### config.mk
export PLATFORM = ihp-sg13g2
export DESIGN_NAME = iquan_unpack_flat
export DESIGN_NICKNAME = d
export VERILOG_FILES = /design/src/rtl/quan_pkg.sv /design/src/rtl/iquan_unpack_if.sv /design/src/rtl/iquan_level.sv /design/src/rtl/iquan_unpack.sv /design/src/flat_wrapper.sv
export SDC_FILE = /design/constraint.sdc
export NUM_CORES = 1
export LEC_CHECK = 0
export BUFFER_PORTS_ARGS = -buffer_cell sg13g2_buf_4
export CAP_MARGIN = 15
export CORE_MARGIN = 25
export CORE_UTILIZATION = 59
export CTS_BUF_LIST = sg13g2_buf_4
export CTS_CLUSTER_SIZE = 5
export DETAILED_ROUTE_END_ITERATION = 8
export GPL_ROUTABILITY_DRIVEN = 0
export PLACE_DENSITY = 0.92
export SETUP_SLACK_MARGIN = 0.15
export SKIP_LAST_GASP = 1
export SLEW_MARGIN = 5
export SYNTH_ARGS = -nofsm -noshare
export SYNTH_HDL_FRONTEND = slang
export SYNTH_SLANG_ARGS = --single-unit
### constraint.sdc
create_clock -name clk -period 1.57 [get_ports clk]
set_input_delay 0.0785 -clock clk [delete_from_list [all_inputs] [get_ports clk]]
set_output_delay 0.0785 -clock clk [all_outputs]
set_load 0.01 [all_outputs]
### src/rtl/quan_pkg.sv
// Shared definitions for the quantized audio stream: code/sample geometry,
// the unpacker state set and the mid-rise inverse quantizer.
package quan_pkg;

    localparam int CODE_W         = 4;
    localparam int SAMPLE_W       = 16;
    localparam int CODES_PER_WORD = 4;

    localparam int LVL_OFFSET = 8;
    localparam int LVL_SHIFT  = 12;
    localparam int LVL_BIAS   = 2048;

    typedef enum logic {
        IDLE = 1'b0,
        EMIT = 1'b1
    } state_t;

    // Mid-rise level: ((c - 8) << 12) + 2048, evaluated modulo 2^16 so the
    // bit pattern is the signed result; the range fits, nothing saturates.
    function automatic logic [SAMPLE_W-1:0] level_of(input logic [CODE_W-1:0] code);
        logic [SAMPLE_W-1:0] centred;
        centred = SAMPLE_W'(code) - SAMPLE_W'(LVL_OFFSET);
        return (centred << LVL_SHIFT) + SAMPLE_W'(LVL_BIAS);
    endfunction

endpackage

### src/rtl/iquan_unpack_if.sv
// Packed-word input and sample output handshakes of the unpacker.
interface iquan_unpack_if;
    import quan_pkg::*;

    logic [CODES_PER_WORD*CODE_W-1:0] in_word;
    logic                             in_valid;
    logic                             in_ready;
    logic [SAMPLE_W-1:0]              out_sample;
    logic                             out_valid;
    logic                             out_ready;
    logic                             out_last;

    modport master (
        output in_word, in_valid, out_ready,
        input  in_ready, out_sample, out_valid, out_last
    );

    modport slave (
        input  in_word, in_valid, out_ready,
        output in_ready, out_sample, out_valid, out_last
    );

endinterface

### src/rtl/iquan_level.sv
// Combinational code to reconstruction-level mapper.
module iquan_level
    import quan_pkg::*;
(
    input  logic [CODE_W-1:0]   code,
    output logic [SAMPLE_W-1:0] level
);

    // Single mapper shared by every nibble position.
    assign level = level_of(code);

endmodule

### src/rtl/iquan_unpack.sv
// Unpacks four 4-bit codes per input word (LSB nibble first) and emits one
// reconstructed sample per output handshake, marking frame ends.
//
// state | meaning
// IDLE  | buffer empty, waiting for a packed word
// EMIT  | buffer holds a word, presenting the code at idx
module iquan_unpack
    import quan_pkg::*;
#(
    parameter int FRAME_LEN = 256
) (
    input  logic           clk,
    input  logic           reset,
    iquan_unpack_if.slave  bus
);

    localparam logic [1:0]  LAST_IDX = 2'(CODES_PER_WORD - 1);
    localparam logic [15:0] LAST_CNT = 16'(FRAME_LEN - 1);

    state_t                           state;
    logic [1:0]                       idx;
    logic [CODES_PER_WORD*CODE_W-1:0] word_buf;
    logic [15:0]                      fcnt;

    logic [CODE_W-1:0]   code_sel;
    logic [SAMPLE_W-1:0] level;
    logic                emitting;
    logic                out_hs;
    logic                last_beat;

    assign code_sel  = word_buf[{idx, 2'b00} +: CODE_W];
    assign emitting  = (state == EMIT);
    assign out_hs    = emitting && bus.out_ready;
    assign last_beat = emitting && (fcnt == LAST_CNT);

    iquan_level u_level (
        .code  (code_sel),
        .level (level)
    );

    // Outputs come from registers; out_ready reaches in_ready so a new word
    // can be taken on the last nibble's handshake without a bubble.
    assign bus.out_valid  = emitting;
    assign bus.out_sample = emitting ? level : '0;
    assign bus.out_last   = last_beat;
    assign bus.in_ready   = (state == IDLE) || (emitting && (idx == LAST_IDX) && bus.out_ready);

    // Word buffer, nibble index and state sequencing.
    always_ff @(posedge clk or negedge reset) begin
        if (!reset) begin
            state    <= IDLE;
            idx      <= '0;
            word_buf <= '0;
        end else begin
            case (state)
                IDLE: begin
                    if (bus.in_valid) begin
                        word_buf <= bus.in_word;
                        idx      <= '0;
                        state    <= EMIT;
                    end
                end
                EMIT: begin
                    if (bus.out_ready) begin
                        if (idx != LAST_IDX) begin
                            idx <= idx + 2'd1;
                        end else if (bus.in_valid) begin
                            word_buf <= bus.in_word;
                            idx      <= '0;
                        end else begin
                            idx   <= '0;
                            state <= IDLE;
                        end
                    end
                end
                default: begin
                    state <= IDLE;
                    idx   <= '0;
                end
            endcase
        end
    end

    // Frame position counts delivered samples only, so stalls never move it.
    always_ff @(posedge clk or negedge reset) begin
        if (!reset) begin
            fcnt <= '0;
        end else if (out_hs) begin
            fcnt <= last_beat ? 16'd0 : fcnt + 16'd1;
        end
    end

endmodule

### src/flat_wrapper.sv
// flat-port wrapper written by rule: the top's interface ports become plain ports
module iquan_unpack_flat import quan_pkg::*;
#(
    parameter int FRAME_LEN = 256
)
  (clk, reset, bus_in_word, bus_in_valid, bus_out_ready, bus_in_ready, bus_out_sample, bus_out_valid, bus_out_last);
  iquan_unpack_if bus_i ();
  input  logic clk;
  input  logic reset;
  input wire logic [$bits(bus_i.in_word)-1:0] bus_in_word;
  input wire logic [$bits(bus_i.in_valid)-1:0] bus_in_valid;
  input wire logic [$bits(bus_i.out_ready)-1:0] bus_out_ready;
  output wire logic [$bits(bus_i.in_ready)-1:0] bus_in_ready;
  output wire logic [$bits(bus_i.out_sample)-1:0] bus_out_sample;
  output wire logic [$bits(bus_i.out_valid)-1:0] bus_out_valid;
  output wire logic [$bits(bus_i.out_last)-1:0] bus_out_last;
  assign bus_i.in_word = bus_in_word;
  assign bus_i.in_valid = bus_in_valid;
  assign bus_i.out_ready = bus_out_ready;
  assign bus_in_ready = bus_i.in_ready;
  assign bus_out_sample = bus_i.out_sample;
  assign bus_out_valid = bus_i.out_valid;
  assign bus_out_last = bus_i.out_last;
  iquan_unpack #(.FRAME_LEN(FRAME_LEN)) u_core (.clk(clk), .reset(reset), .bus(bus_i));
endmodule
### ihp-sg13g2_excerpts/config.mk
# Some lines of ihp-sg13g2/config.mk
# A value set with ?= is a default, which the design's own settings replace.
export DONT_USE_CELLS += \
sg13g2_lgcp_1 \
sg13g2_sighold \
sg13g2_slgcp_1 \
sg13g2_dfrbp_2
export MIN_ROUTING_LAYER    ?= Metal2
export MAX_ROUTING_LAYER    ?= Metal5
### ihp-sg13g2_excerpts/tech.lef
# Some lines of ihp-sg13g2/lef/sg13g2_tech.lef
LAYER Metal1
  TYPE ROUTING ;
  DIRECTION HORIZONTAL ;
  PITCH 0.42 ;
  WIDTH 0.16 ;
END Metal1
LAYER Metal2
  TYPE ROUTING ;
  DIRECTION VERTICAL ;
  PITCH 0.48 ;
  WIDTH 0.20 ;
END Metal2
LAYER Metal3
  TYPE ROUTING ;
  DIRECTION HORIZONTAL ;
  PITCH 0.42 ;
  WIDTH 0.20 ;
END Metal3
LAYER Metal4
  TYPE ROUTING ;
  DIRECTION VERTICAL ;
  PITCH 0.48 ;
  WIDTH 0.20 ;
END Metal4
LAYER Metal5
  TYPE ROUTING ;
  DIRECTION HORIZONTAL ;
  PITCH 0.42 ;
  WIDTH 0.20 ;
END Metal5
# Some lines of ihp-sg13g2/lef/sg13g2_stdcell.lef
SITE CoreSite
  CLASS CORE ;
  SIZE 0.48 BY 3.78 ;
END CoreSite
### ihp-sg13g2_excerpts/setRC.tcl
# Some lines of ihp-sg13g2/setRC.tcl
# kohm/um and pF/um, for estimates until the routed wires are extracted.
set_layer_rc -layer Metal2 -resistance 2.53519E-03 -capacitance 1.69121E-04
set_layer_rc -layer Metal3 -resistance 1.54329E-03 -capacitance 1.82832E-04
set_layer_rc -layer Metal4 -resistance 6.31424E-04 -capacitance 1.66454E-04
set_layer_rc -layer Metal5 -resistance 6.84051E-04 -capacitance 8.57431E-05
set_wire_rc -signal -resistance 2.07259E-03 -capacitance 1.73072E-04
set_wire_rc -clock -resistance 2.48603E-03 -capacitance 1.44812E-04
### ihp-sg13g2_excerpts/cells.lib
/* An excerpt, not the whole library; the values are those that the flow read. It holds, for a
   selection of cell families, the type with the most total area after synthesis of run 1. It also
   covers part of the worst setup path after layout of run 1. Delay tables are given for some arcs
   of that path. The other tables are samples, cut to their first index points. Other cells,
   attributes and tables are omitted. */
/* ihp-sg13g2/lib/sg13g2_stdcell_typ_1p20V_25C.lib */
library (sg13g2_stdcell_typ_1p20V_25C) {
  delay_model : table_lookup;
  capacitive_load_unit (1,pf);
  leakage_power_unit : "1pW";
  time_unit : "1ns";
  voltage_unit : "1V";
  input_threshold_pct_fall : 50;
  input_threshold_pct_rise : 50;
  nom_temperature : 25;
  nom_voltage : 1.2;
  output_threshold_pct_fall : 50;
  output_threshold_pct_rise : 50;
  slew_lower_threshold_pct_fall : 20;
  slew_lower_threshold_pct_rise : 20;
  slew_upper_threshold_pct_fall : 80;
  slew_upper_threshold_pct_rise : 80;
  operating_conditions (sg13g2_stdcell_typ_1p20V_25C) {
    process : 1;
    temperature : 25;
    voltage : 1.2;
  }
  lu_table_template (TIMING_DELAY_7x7ds1) {
    variable_1 : input_net_transition;
    variable_2 : total_output_net_capacitance;
  }
  power_lut_template (passive_POWER_7x1ds1) {
    variable_1 : input_transition_time;
  }
  cell (sg13g2_buf_1) {
    area : 7.2576;
    cell_leakage_power : 110.317;
    pin (X) {
      direction : "output";
      function : "A";
      timing () {
        related_pin : "A";
        timing_sense : positive_unate;
        timing_type : combinational;
        cell_rise (TIMING_DELAY_7x7ds1) {
          index_1 ("0.0186, 0.0966, 0.174, 0.3294, 0.6408, 1.263, 2.5074");
          index_2 ("0.001, 0.0234, 0.039, 0.0648, 0.108, 0.18, 0.3");
          values ( \
            "0.0497009, 0.115315, 0.158891, 0.230819, 0.350969, 0.551218, 0.884669", \
            "0.0829743, 0.149228, 0.192875, 0.26469, 0.385024, 0.585176, 0.91895", \
            "0.103788, 0.170779, 0.214343, 0.286279, 0.406452, 0.606907, 0.940268", \
            "0.132908, 0.202704, 0.246186, 0.317797, 0.437829, 0.63809, 0.971759", \
            "0.172056, 0.249008, 0.292117, 0.363637, 0.483223, 0.683356, 1.01661", \
            "0.224761, 0.315172, 0.358203, 0.429152, 0.5489, 0.747993, 1.08054", \
            "0.295565, 0.406667, 0.45348, 0.525325, 0.64542, 0.845755, 1.1786" \
          );
        }
      }
    }
    pin (A) {
      direction : "input";
      capacitance : 0.00226339;
    }
  }
  cell (sg13g2_dfrbpq_1) {
    area : 48.9888;
    cell_leakage_power : 510.516;
    pin (Q) {
      direction : "output";
      function : "IQ";
    }
    pin (CLK) {
      direction : "input";
      capacitance : 0.00276968;
      internal_power () {
        rise_power (passive_POWER_7x1ds1) {
          index_1 ("0.0186, 0.0966, 0.174");
          values ( \
            "0.0110468, 0.0106605, 0.0106869" \
          );
        }
      }
    }
    pin (D) {
      direction : "input";
      capacitance : 0.00141962;
    }
    pin (RESET_B) {
      direction : "input";
      capacitance : 0.00508666;
    }
    ff (IQ,IQN) {
      clear : "RESET_B'";
      clocked_on : "CLK";
      next_state : "D";
    }
  }
  cell (sg13g2_mux2_1) {
    area : 18.144;
    cell_leakage_power : 246.339;
    pin (X) {
      direction : "output";
      function : "(!S*A0)+(S*A1)";
    }
    pin (A0) {
      direction : "input";
      capacitance : 0.00278055;
    }
    pin (A1) {
      direction : "input";
      capacitance : 0.00288461;
    }
    pin (S) {
      direction : "input";
      capacitance : 0.00505031;
    }
  }
  cell (sg13g2_nand2_1) {
    area : 7.2576;
    pin (Y) {
      direction : "output";
      function : "!(A*B)";
      timing () {
        related_pin : "B";
        timing_sense : negative_unate;
        timing_type : combinational;
        cell_rise (TIMING_DELAY_7x7ds1) {
          index_1 ("0.0186, 0.0966, 0.174, 0.3294, 0.6408, 1.263, 2.5074");
          index_2 ("0.001, 0.0234, 0.039, 0.0648, 0.108, 0.18, 0.3");
          values ( \
            "0.0264791, 0.090237, 0.133536, 0.204924, 0.324401, 0.523744, 0.855106", \
            "0.0522366, 0.133473, 0.178013, 0.249646, 0.36911, 0.568743, 0.899858", \
            "0.0659379, 0.1681, 0.217453, 0.29175, 0.411651, 0.610547, 0.942475", \
            "0.0840519, 0.222351, 0.284003, 0.369849, 0.497313, 0.699015, 1.03054", \
            "0.106256, 0.301444, 0.384298, 0.495999, 0.649235, 0.869541, 1.20945", \
            "0.131124, 0.403961, 0.522651, 0.673976, 0.877915, 1.15026, 1.53505", \
            "0.154918, 0.530652, 0.699457, 0.919187, 1.20134, 1.57142, 2.06205" \
          );
        }
      }
    }
    pin (A) {
      direction : "input";
      capacitance : 0.00288593;
    }
    pin (B) {
      direction : "input";
      capacitance : 0.00297812;
    }
  }
  cell (sg13g2_nand4_1) {
    area : 10.8864;
    cell_leakage_power : 91.5718;
    pin (Y) {
      direction : "output";
      function : "!(A*B*C*D)";
    }
    pin (A) {
      direction : "input";
      capacitance : 0.00287103;
    }
    pin (B) {
      direction : "input";
      capacitance : 0.00301034;
    }
    pin (C) {
      direction : "input";
      capacitance : 0.00302907;
    }
    pin (D) {
      direction : "input";
      capacitance : 0.00299934;
    }
  }
  cell (sg13g2_xnor2_1) {
    area : 14.5152;
    cell_leakage_power : 194.767;
    pin (Y) {
      direction : "output";
      function : "!(A^B)";
    }
    pin (A) {
      direction : "input";
      capacitance : 0.00562179;
    }
    pin (B) {
      direction : "input";
      capacitance : 0.00508831;
    }
  }
}
=== Use of the excerpt's cells after synthesis of run 1 ===
{| class="wikitable"
|+ Cells by type
! cell type !! count !! area (um2)
|-
| dfrbpq_1 || 35 || 1714.6
|-
| mux2_1 || 16 || 290.3
|-
| xnor2_1 || 13 || 188.7
|-
| buf_1 || 12 || 87.1
|-
| nand4_1 || 7 || 76.2
|-
| nand2_1 || 6 || 43.5
|-
| types not in the excerpt (17) || 45 || 564.3
|-
| all cells || 134 || 2964.7
|}

=== Slew, load and delay along the final worst setup path of run 1 ===
Extracted parasitics: loads include the wires, and delays are computed at the effective capacitance, not at the whole load.

* Kind: reg2reg
* Launch clock arrival: 0.2087 ns

{| class="wikitable"
|+ Arcs
! cell type !! arc !! edge in and out !! input wire delay (ns) !! input transition (ns) !! output load (pF) !! arc delay (ns) !! arrival at the output (ns)
|-
| dfrbpq_1 || CLK -> Q || rise -> rise || 0.0000 || 0.0373 || 0.0421 || 0.2822 || 0.4909
|-
| nand3_1 || B -> Y || rise -> fall || 0.0004 || 0.1753 || 0.0082 || 0.1472 || 0.6385
|-
| nand2_1 || B -> Y || fall -> rise || 0.0001 || 0.1038 || 0.0186 || 0.1186 || 0.7572
|-
| and2_1 || B -> X || rise -> rise || 0.0003 || 0.1016 || 0.0285 || 0.1869 || 0.9444
|-
| buf_1 || A -> X || rise -> rise || 0.0005 || 0.1235 || 0.0510 || 0.2332 || 1.1781
|-
| mux2_1 || S -> X || rise -> fall || 0.0001 || 0.2120 || 0.0065 || 0.2169 || 1.3951
|}

* Arrival: 1.3951 ns
* Required time: 1.6649 ns
* Slack: 0.2698 ns

==> results of run 1 <==
-- kinds of logic (layout without fill, tap and decap cells) --
logic type / Yosys count / after routing / synth area share
and+or+nand+nor: 39 / 39 / 0.1230
buffers and inverters: 18 / 51 / 0.05324
AOI/OAI and AO/OA: 5 / 5 / 0.01530
DFF: 35 / 35 / 0.5783
xor gates and xnor gates: 16 / 16 / 0.07834
other: 1 / 11 / 0.002448
muxes: 20 / 20 / 0.1493
-- synth_stat cells --
cell type / n
nand4_1: 7
nor3_1: 1
nor4_1: 2
nor4_2: 1
xor2_1: 3
dfrbpq_1: 35
buf_4: 1
o21ai_1: 4
tielo: 1
a21oi_1: 1
nor2_1: 8
buf_8: 1
nand2b_1: 1
nor3_2: 1
buf_1: 12
xnor2_1: 13
mux4_1: 4
mux2_1: 16
buf_2: 3
inv_1: 1
and2_1: 5
nand2_1: 6
nand3_1: 7
-- routing by layer --
layer,share of wire,vias to the layer above,global-route usage
Metal1,-,559,-
Metal2,0.55,508,0.1360
Metal3,0.43,23,0.07713
Metal4,0.018,4,0
Metal5,0.0037,-,0
-- final timing paths --
kind | startpoint | depth (start not counted) | slack (ns) | to
worst max-delay path | u_core.idx[1] | 5 | 0.27 | u_core.word_buf[15]
worst min-delay path | bus_in_valid | 2 | 0.03 | u_core.bus.out_valid
worst max register to register | u_core.idx[1] | 5 | 0.27 | u_core.word_buf[15]
worst min register to register | u_core.fcnt[15] | 1 | 0.29 | u_core.fcnt[15]
max in group asynchronous | reset | 3 | 1.03 | u_core.fcnt[3]
min in group asynchronous | reset | 1 | 0.06 | u_core.word_buf[1]
-- sequential cells by signal (all words and copies together), names as in the netlist --
| register | flops |
|---|---|
| u_core.fcnt | 16 |
| u_core.word_buf | 16 |
| u_core.idx | 2 |
| u_core.bus.out_valid | 1 |
-- final cells by class --
type,instances,area share
inverters,1,0.001554
clock inverters,5,0.007772
multi-input cells,80,0.3098
repair buffers,36,0.1311
flip-flops and latches,35,0.4896
tie cells,11,0.02280
clock buffers,9,0.03731
-- power breakdown --
part | total (uW) | internal (uW) | switching (uW)
logic | 651 | 420 | 231
clock network | 421 | 219 | 202
registers | 1780 | 1630 | 157
total | 2860 | 2270 | 589
-- worst max-delay path: stages, from the launching register on --
cell and delay [ns]:
dfrbpq_1 0.28, nand3_1 0.15, nand2_1 0.12, and2_1 0.19, buf_1 0.23, mux2_1 0.22
-- through the flow --
stage / hold slack [ns] / instances
floorplan: 0.1753 / 144
CTS: 0.02312 / 177
finish: 0.02631 / 177
detailed placement: 0.2486 / 163
global placement: 0.2475 / 163
global route: 0.01541 / 177
==> results.json, run 1 <==
{
  "io_pins": 39,
  "hold_path.class": "in2reg",
  "dpl_cell_area_mm2": 0.003344,
  "drv_fanout": 0,
  "syn_avg_cell_area_um2": 22.12,
  "cts_made_buffers": 9,
  "drv_slew": 0,
  "cp-end-kind": "flop",
  "avgViaCountPerCell": 6.181,
  "setup_violations": 0,
  "max_freq_ghz": 0.7691,
  "cts_tree": "built",
  "ir_worst_vdd_uv": 9157,
  "fin_util": 0.7344,
  "cts_hold_buf": 0,
  "seq_area_mm2": 0.001715,
  "drtAntennaViolNets": 0,
  "finalHoldViolations": 0,
  "totalWireLength_um": 5099,
  "p_leak_uw": 0.1074,
  "start_util": 0.6218,
  "powerDensity_mw_per_mm2": 815.8,
  "maxSlewHeadroom": 0.8785,
  "syn_area_mm2": 0.002965,
  "crit_path_max_fanout": 8,
  "die_area_mm2": 0.01461,
  "rows": 18,
  "yosysWarnings": 1,
  "grt_max_degree": 9,
  "wl_metal2_um": 2792,
  "cts_sinks": 35,
  "synth_cell_type_count": 23,
  "pre_cts_ws_ns": 0.3312,
  "wl_metal4_um": 93,
  "rsz0062_at_grt": "false",
  "clockBufferDepth": 2,
  "vias": 1094,
  "final_common_cell": "buf_4",
  "start_kind": "flop",
  "route.detailed.drc": 0,
  "nets": 194,
  "ys_top_cells_by_area": "dfrbpq_1, mux2_1, xnor2_1",
  "post-cts-setup-buffers": 0,
  "drv_cap": 0,
  "coreArea_mm2": 0.004768,
  "multiInputGateArea_mm2": 0.001085,
  "crit_type": "reg2reg",
  "syn_to_final_growth_pct": 18.11,
  "finalClockSkew_ns": 0.006320,
  "die_h_um": 120.9,
  "path_clk_slew_ns": 0.04,
  "finalSetupTns_ns": 0,
  "yosys.area.top_type": "dfrbpq_1",
  "synth-seq-area-share": 0.5783,
  "ys_seq_elements": 35,
  "yosysTopAreaCellShare": 0.5783,
  "fin_area_mm2": 0.003502,
  "cp.required_ns": 1.66,
  "dp.final_hpwl_um": 4041,
  "worstMarginPinSlew_ns": 0.3047,
  "die_x_um": 120.9,
  "insertion_delay_ns": 0.21,
  "final_cell_mix": "buf_4, dfrbpq_1, mux2_1, xnor2_1, tielo",
  "fill_cells": 185,
  "track_usage": 0.05152,
  "cts_max_level": 3,
  "drt_iter0_markers": 49,
  "num_antenna_cells": 0,
  "grt_antenna_before_repair": 0,
  "setup_ws_ns": 0.2698,
  "grt.overflow.total": 0,
  "avgRoutedWirePerCell_um": 28.81,
  "dr.pass1.iters": 4,
  "period_needed_ns": 1.300,
  "n_tap_cell": 0,
  "root_buffer": "buf_4",
  "wl_metal3_um": 2194,
  "grt_pass1_vias": 1161,
  "synthCells": 134,
  "grt_pass1_wl_um": 7891,
  "cp_data_arrival_time_ns": 1.40,
  "p_total_uw": 2857,
  "fin_crit_sh": 0.8282,
  "ctsResizeCount": 0,
  "outcome": "finished, final reports clean",
  "layout-drive-gt1-share": 0.2203,
  "port_buffers": 27
}
Power figures use the tool's default switching activity.
==> run 2: changes to the inputs <==
Settings changed: CORE_ASPECT_RATIO from default to 1.4, CORE_UTILIZATION 59 to 50, PLACE_DENSITY 0.92 to 0.83.
Clock period 1.57 ns to 1.08 ns, I/O delays scaled along.
==> run 2 against run 1 <==
Against the previous run:
- final area rose by 12%
- sequential power up 43%
- clock power grew 52%
- critical path type unchanged
- largest cell class unchanged
- largest power group unchanged
==> results.json, run 2 (synthesis gave the netlist of run 1 again) <==
{
  "io_pins": 39,
  "powerDensity_mw_per_mm2": 1109,
  "period_needed_ns": 1.052,
  "power_frac_clock": 0.147,
  "syn_to_final_growth_pct": 32.50,
  "layout-drive-gt1-share": 0.3381,
  "grt_antenna_before_repair": 0,
  "die_area_mm2": 0.01624,
  "drv_fanout": 0,
  "top_regs": "u_core.fcnt: 16 flops, u_core.word_buf: 16 flops, u_core.idx: 2 flops",
  "grt_pass1_vias": 1272,
  "p_seq_frac": 0.583,
  "pwr-share-comb": 0.270,
  "clockBufferDepth": 2,
  "fin_crit_sh": 0.9743,
  "totalWireLength_um": 5764,
  "avgRoutedWirePerCell_um": 27.45,
  "hold_path.class": "in2reg",
  "root_buffer": "buf_4",
  "start_util": 0.5302,
  "rsz0062_at_grt": "true",
  "cp_data_arrival_time_ns": 1.15,
  "cts_tree": "built",
  "finalHoldViolations": 0,
  "multiInputGateArea_mm2": 0.001132,
  "maxSlewHeadroom": 0.9072,
  "drt_iter0_markers": 90,
  "die_h_um": 141.1,
  "n_tap_cell": 0,
  "drv_cap": 0,
  "avgViaCountPerCell": 5.748,
  "final_cell_mix": "buf_4, dfrbpq_1, buf_1, mux2_1, xnor2_1",
  "cts_max_level": 3,
  "finalClockSkew_ns": 0.004179,
  "grt_max_degree": 9,
  "final_common_cell": "buf_4",
  "crit_type": "reg2reg",
  "placed_cells": 167,
  "fill_cells": 246,
  "p_sw_uw": 919.2,
  "setup_violations": 0,
  "fin_area_mm2": 0.003928,
  "p_total_uw": 4356,
  "start_kind": "flop",
  "insertion_delay_ns": 0.22,
  "max_freq_ghz": 0.9504,
  "fin_util": 0.7025,
  "drv_slew": 0,
  "seq_area_mm2": 0.001736,
  "dp.final_hpwl_um": 4241,
  "coreArea_mm2": 0.005592,
  "path_clk_slew_ns": 0.04,
  "worstMarginPinSlew_ns": 0.2327,
  "die_x_um": 115.1,
  "p_leak_uw": 0.1355,
  "cp-end-kind": "flop",
  "drtAntennaViolNets": 0,
  "outcome": "finished, final reports clean",
  "vias": 1207,
  "grt_pass1_wl_um": 8676,
  "crit_path_max_fanout": 3,
  "cts_made_buffers": 9,
  "ir_worst_vdd_uv": 11670,
  "nets": 225,
  "grt.overflow.total": 0,
  "finalSetupTns_ns": 0,
  "p_sw_frac": 0.2110,
  "p_int_uw": 3437,
  "cts_sinks": 35,
  "dpl_cell_area_mm2": 0.003397,
  "port_buffers": 27,
  "track_usage": 0.05104,
  "num_antenna_cells": 0,
  "rows": 23,
  "dr.pass1.iters": 4,
  "fin_cells": 210,
  "route.detailed.drc": 0,
  "cp.required_ns": 1.18
}
-- run 2: power groups by stage --
stage | combinational [uW] | sequential, uW | clock, uW
global route | 1280 | 2580 | 705
detailed placement | 994 | 2600 | 0
floorplan | 740 | 2530 | 0
global placement | 964 | 2570 | 0
finish | 1180 | 2540 | 639
CTS | 1110 | 2560 | 643
-- run 2: critical path, stage by stage (launching register included) --
cell and delay [ns]:
dfrbpq_2 0.19, nand4_1 0.13, buf_2 0.12, buf_1 0.08, nor3_2 0.10, buf_2 0.12
nand3_1 0.08, xnor2_1 0.11
-- run 2: routing by layer --
| layer | routed length [um] | GRT usage | vias up |
|---|---|---|---|
| Metal2 | 3418 | 0.1368 | 561 |
| Metal4 | 130 | 0 | 0 |
| Metal5 | 0 | 0 | - |
| Metal3 | 2216 | 0.07379 | 22 |
| Metal1 | - | - | 624 |
-- run 2: repair_timing --
| item | in CTS | in global routing |
|---|---|---|
| hold buffers | 1 | 4 |
| pin swaps | 13 | 6 |
| hold endpoints to repair | 1 | 4 |
| setup buffers | 15 | 7 |
| endpoints found under the setup margin | 15 | 32 |
| gates resized for setup | 15 | 7 |
-- run 2: stage by stage --
step | hold slack, ns | worst slack, ns
2_1_floorplan | 0.1508 | 0.1039
3_3_place_gp | 0.2243 | 0.1143
3_5_place_dp | 0.2324 | 0.02343
4_1_cts | 0.01174 | 0.02199
5_1_grt | 0.0006075 | -0.04187
6_report | 0.02061 | 0.02776
-- run 2: area by class of cell --
type | count | area share
clock buffers | 9 | 0.03326
tie cells | 11 | 0.02032
flip-flops and latches | 35 | 0.4420
multi-input cells | 80 | 0.2882
clock inverters | 7 | 0.009700
inverters | 1 | 0.001386
repair buffers | 67 | 0.2051
-- run 2: path summary, 6_finish.rpt --
path | slack (ns) | endpoint | startpoint | cells after the start
setup / recovery | 0.03 | u_core.fcnt[10] | u_core.fcnt[7] | 7
hold / removal | 0.02 | u_core.word_buf[7] | bus_in_word[7] | 2
setup reg to reg | 0.03 | u_core.fcnt[10] | u_core.fcnt[7] | 7
hold reg to reg | 0.29 | u_core.fcnt[3] | u_core.fcnt[3] | 1
max in group asynchronous | 0.74 | u_core.fcnt[10] | reset | 2
min in group asynchronous | 0.04 | u_core.fcnt[6] | reset | 1
==> run 3: changes to the inputs <==
Settings changed: MAX_ROUTING_LAYER from default to Metal4, SETUP_SLACK_MARGIN 0.15 to 0.05.
==> run 3 against run 2 <==
Against the previous run:
- sequential share of layout area up 2.1 points
- worst hold slack better by 0.0024 ns
- core utilization fell by 3.4 points
- highest routed layer unchanged
- sequential power about the same
- combinational power fell by 8%
- total power is 2.3% lower
- critical path type is now reg2out
==> results.json, run 3 (synthesis gave the netlist of run 1 again) <==
{
  "cp-end-kind": "output pin",
  "layout-drive-gt1-share": 0.3081,
  "final_cell_mix": "buf_4, dfrbpq_1, buf_1, mux2_1, xnor2_1",
  "powerDensity_mw_per_mm2": 1138,
  "cts_tree": "built",
  "seq_area_mm2": 0.001729,
  "max_freq_ghz": 0.9558,
  "multiInputGateArea_mm2": 0.001110,
  "route.detailed.drc": 0,
  "grt_antenna_before_repair": 0,
  "fin_area_mm2": 0.003738,
  "worstMarginPinSlew_ns": 0.2242,
  "drv_fanout": 0,
  "die_x_um": 115.1,
  "root_buffer": "buf_4",
  "p_seq_frac": 0.601,
  "cts_hold_buf": 0,
  "p_sw_uw": 874.1,
  "drt_iter0_markers": 47,
  "cts_made_buffers": 9,
  "hold_slack_ns": 0.02299,
  "fin_crit_sh": 0.9687,
  "die_h_um": 141.1,
  "maxSlewHeadroom": 0.9106,
  "grt.overflow.total": 0,
  "fill_cells": 277,
  "final_common_cell": "buf_4",
  "p_sw_frac": 0.2055,
  "start_util": 0.5302,
  "clockBufferDepth": 2,
  "ir_worst_vdd_uv": 15170,
  "drtAntennaViolNets": 0,
  "p_leak_uw": 0.1395,
  "rrSetupSlack_ns": 0.05,
  "drv_slew": 0,
  "pwr-share-comb": 0.254,
  "top_regs": "u_core.fcnt: 16 flops, u_core.word_buf: 16 flops, u_core.idx: 2 flops",
  "die_area_mm2": 0.01624,
  "period_needed_ns": 1.046,
  "insertion_delay_ns": 0.22,
  "syn_to_final_growth_pct": 26.07,
  "power_frac_clock": 0.145,
  "cts_max_level": 3,
  "num_antenna_cells": 0,
  "grt_pass1_vias": 1258,
  "fin_util": 0.6684,
  "crit_type": "reg2out",
  "dpl_cell_area_mm2": 0.003402,
  "start_kind": "flop",
  "finalClockSkew_ns": 0.004339,
  "dr.pass1.iters": 4,
  "cp_data_arrival_time_ns": 0.99,
  "totalWireLength_um": 5471,
  "finalHoldViolations": 0,
  "nets": 215,
  "cts_sinks": 35,
  "io_pins": 39,
  "coreArea_mm2": 0.005592,
  "crit_path_max_fanout": 3,
  "vias": 1113,
  "grt_pass1_wl_um": 8618,
  "rows": 23,
  "placed_cells": 170,
  "hold_path.class": "in2reg",
  "setup_ws_ns": 0.03380,
  "n_tap_cell": 0,
  "dp.final_hpwl_um": 4195,
  "track_usage": 0.06960,
  "path_clk_slew_ns": 0.04,
  "drv_cap": 0,
  "port_buffers": 27,
  "grt_max_degree": 9,
  "outcome": "finished, final reports clean",
  "pre_cts_ws_ns": 0.01773,
  "cp.required_ns": 1.03,
  "rsz0062_at_grt": "true",
  "fin_cells": 198,
  "setup_violations": 0,
  "p_int_uw": 3380,
  "avgRoutedWirePerCell_um": 27.63,
  "avgViaCountPerCell": 5.621
}
run 3: what timing repair did:
item,in CTS,in global routing
setup endpoints to repair,11,26
setup buffers,8,6
gates cloned,0,0
gates resized for setup,7,12
pin swaps,4,12
run 3: area by class of cell:
| type | count | area share |
|---|---|---|
| Clock buffer | 9 | 0.03495 |
| Inverter | 1 | 0.001456 |
| Sequential cell | 35 | 0.4626 |
| Tie cell | 11 | 0.02136 |
| Clock inverter | 5 | 0.007282 |
| Timing Repair Buffer | 57 | 0.1752 |
| Multi-Input combinational cell | 80 | 0.2971 |
run 3: power by group through the flow:
stage	Combinational, uW	Sequential, uW	Clock (uW)
finish	1080	2560	617
global placement	1010	2530	0
CTS	1070	2540	631
detailed placement	1030	2550	0
floorplan	681	2510	0
global route	1180	2590	680
run 3: final timing paths:
path / endpoint / cells past startpoint / from
setup / recovery: bus_out_last / 5 / u_core.fcnt[8]
hold / removal: u_core.bus.out_valid / 2 / bus_in_valid
setup reg to reg: u_core.fcnt[8] / 8 / u_core.fcnt[8]
hold reg to reg: u_core.fcnt[15] / 1 / u_core.fcnt[15]
max in group asynchronous: u_core.fcnt[14] / 3 / reset
min in group asynchronous: u_core.word_buf[1] / 1 / reset
run 3: critical path, cell delays in order (launching register included):
cell and delay [ns]:
dfrbpq_2 0.19, nor4_2 0.15, nand4_1 0.15, buf_1 0.10, nor3_2 0.07, buf_4 0.11
run 3: routing by layer:
layer,wire [um],vias to the layer above,track usage
Metal1,-,601,-
Metal2,3246,494,0.1336
Metal3,2066,18,0.07195
Metal4,158,0,0.002609
Metal5,0,-,-
run 3: metrics by stage:
step                      power [uW]  setup TNS, ns
after floorplan                 3192              0
after global placement          3536              0
after detailed placement        3588              0
after CTS                       4235              0
after global routing            4453        -0.1147
final                           4254              0
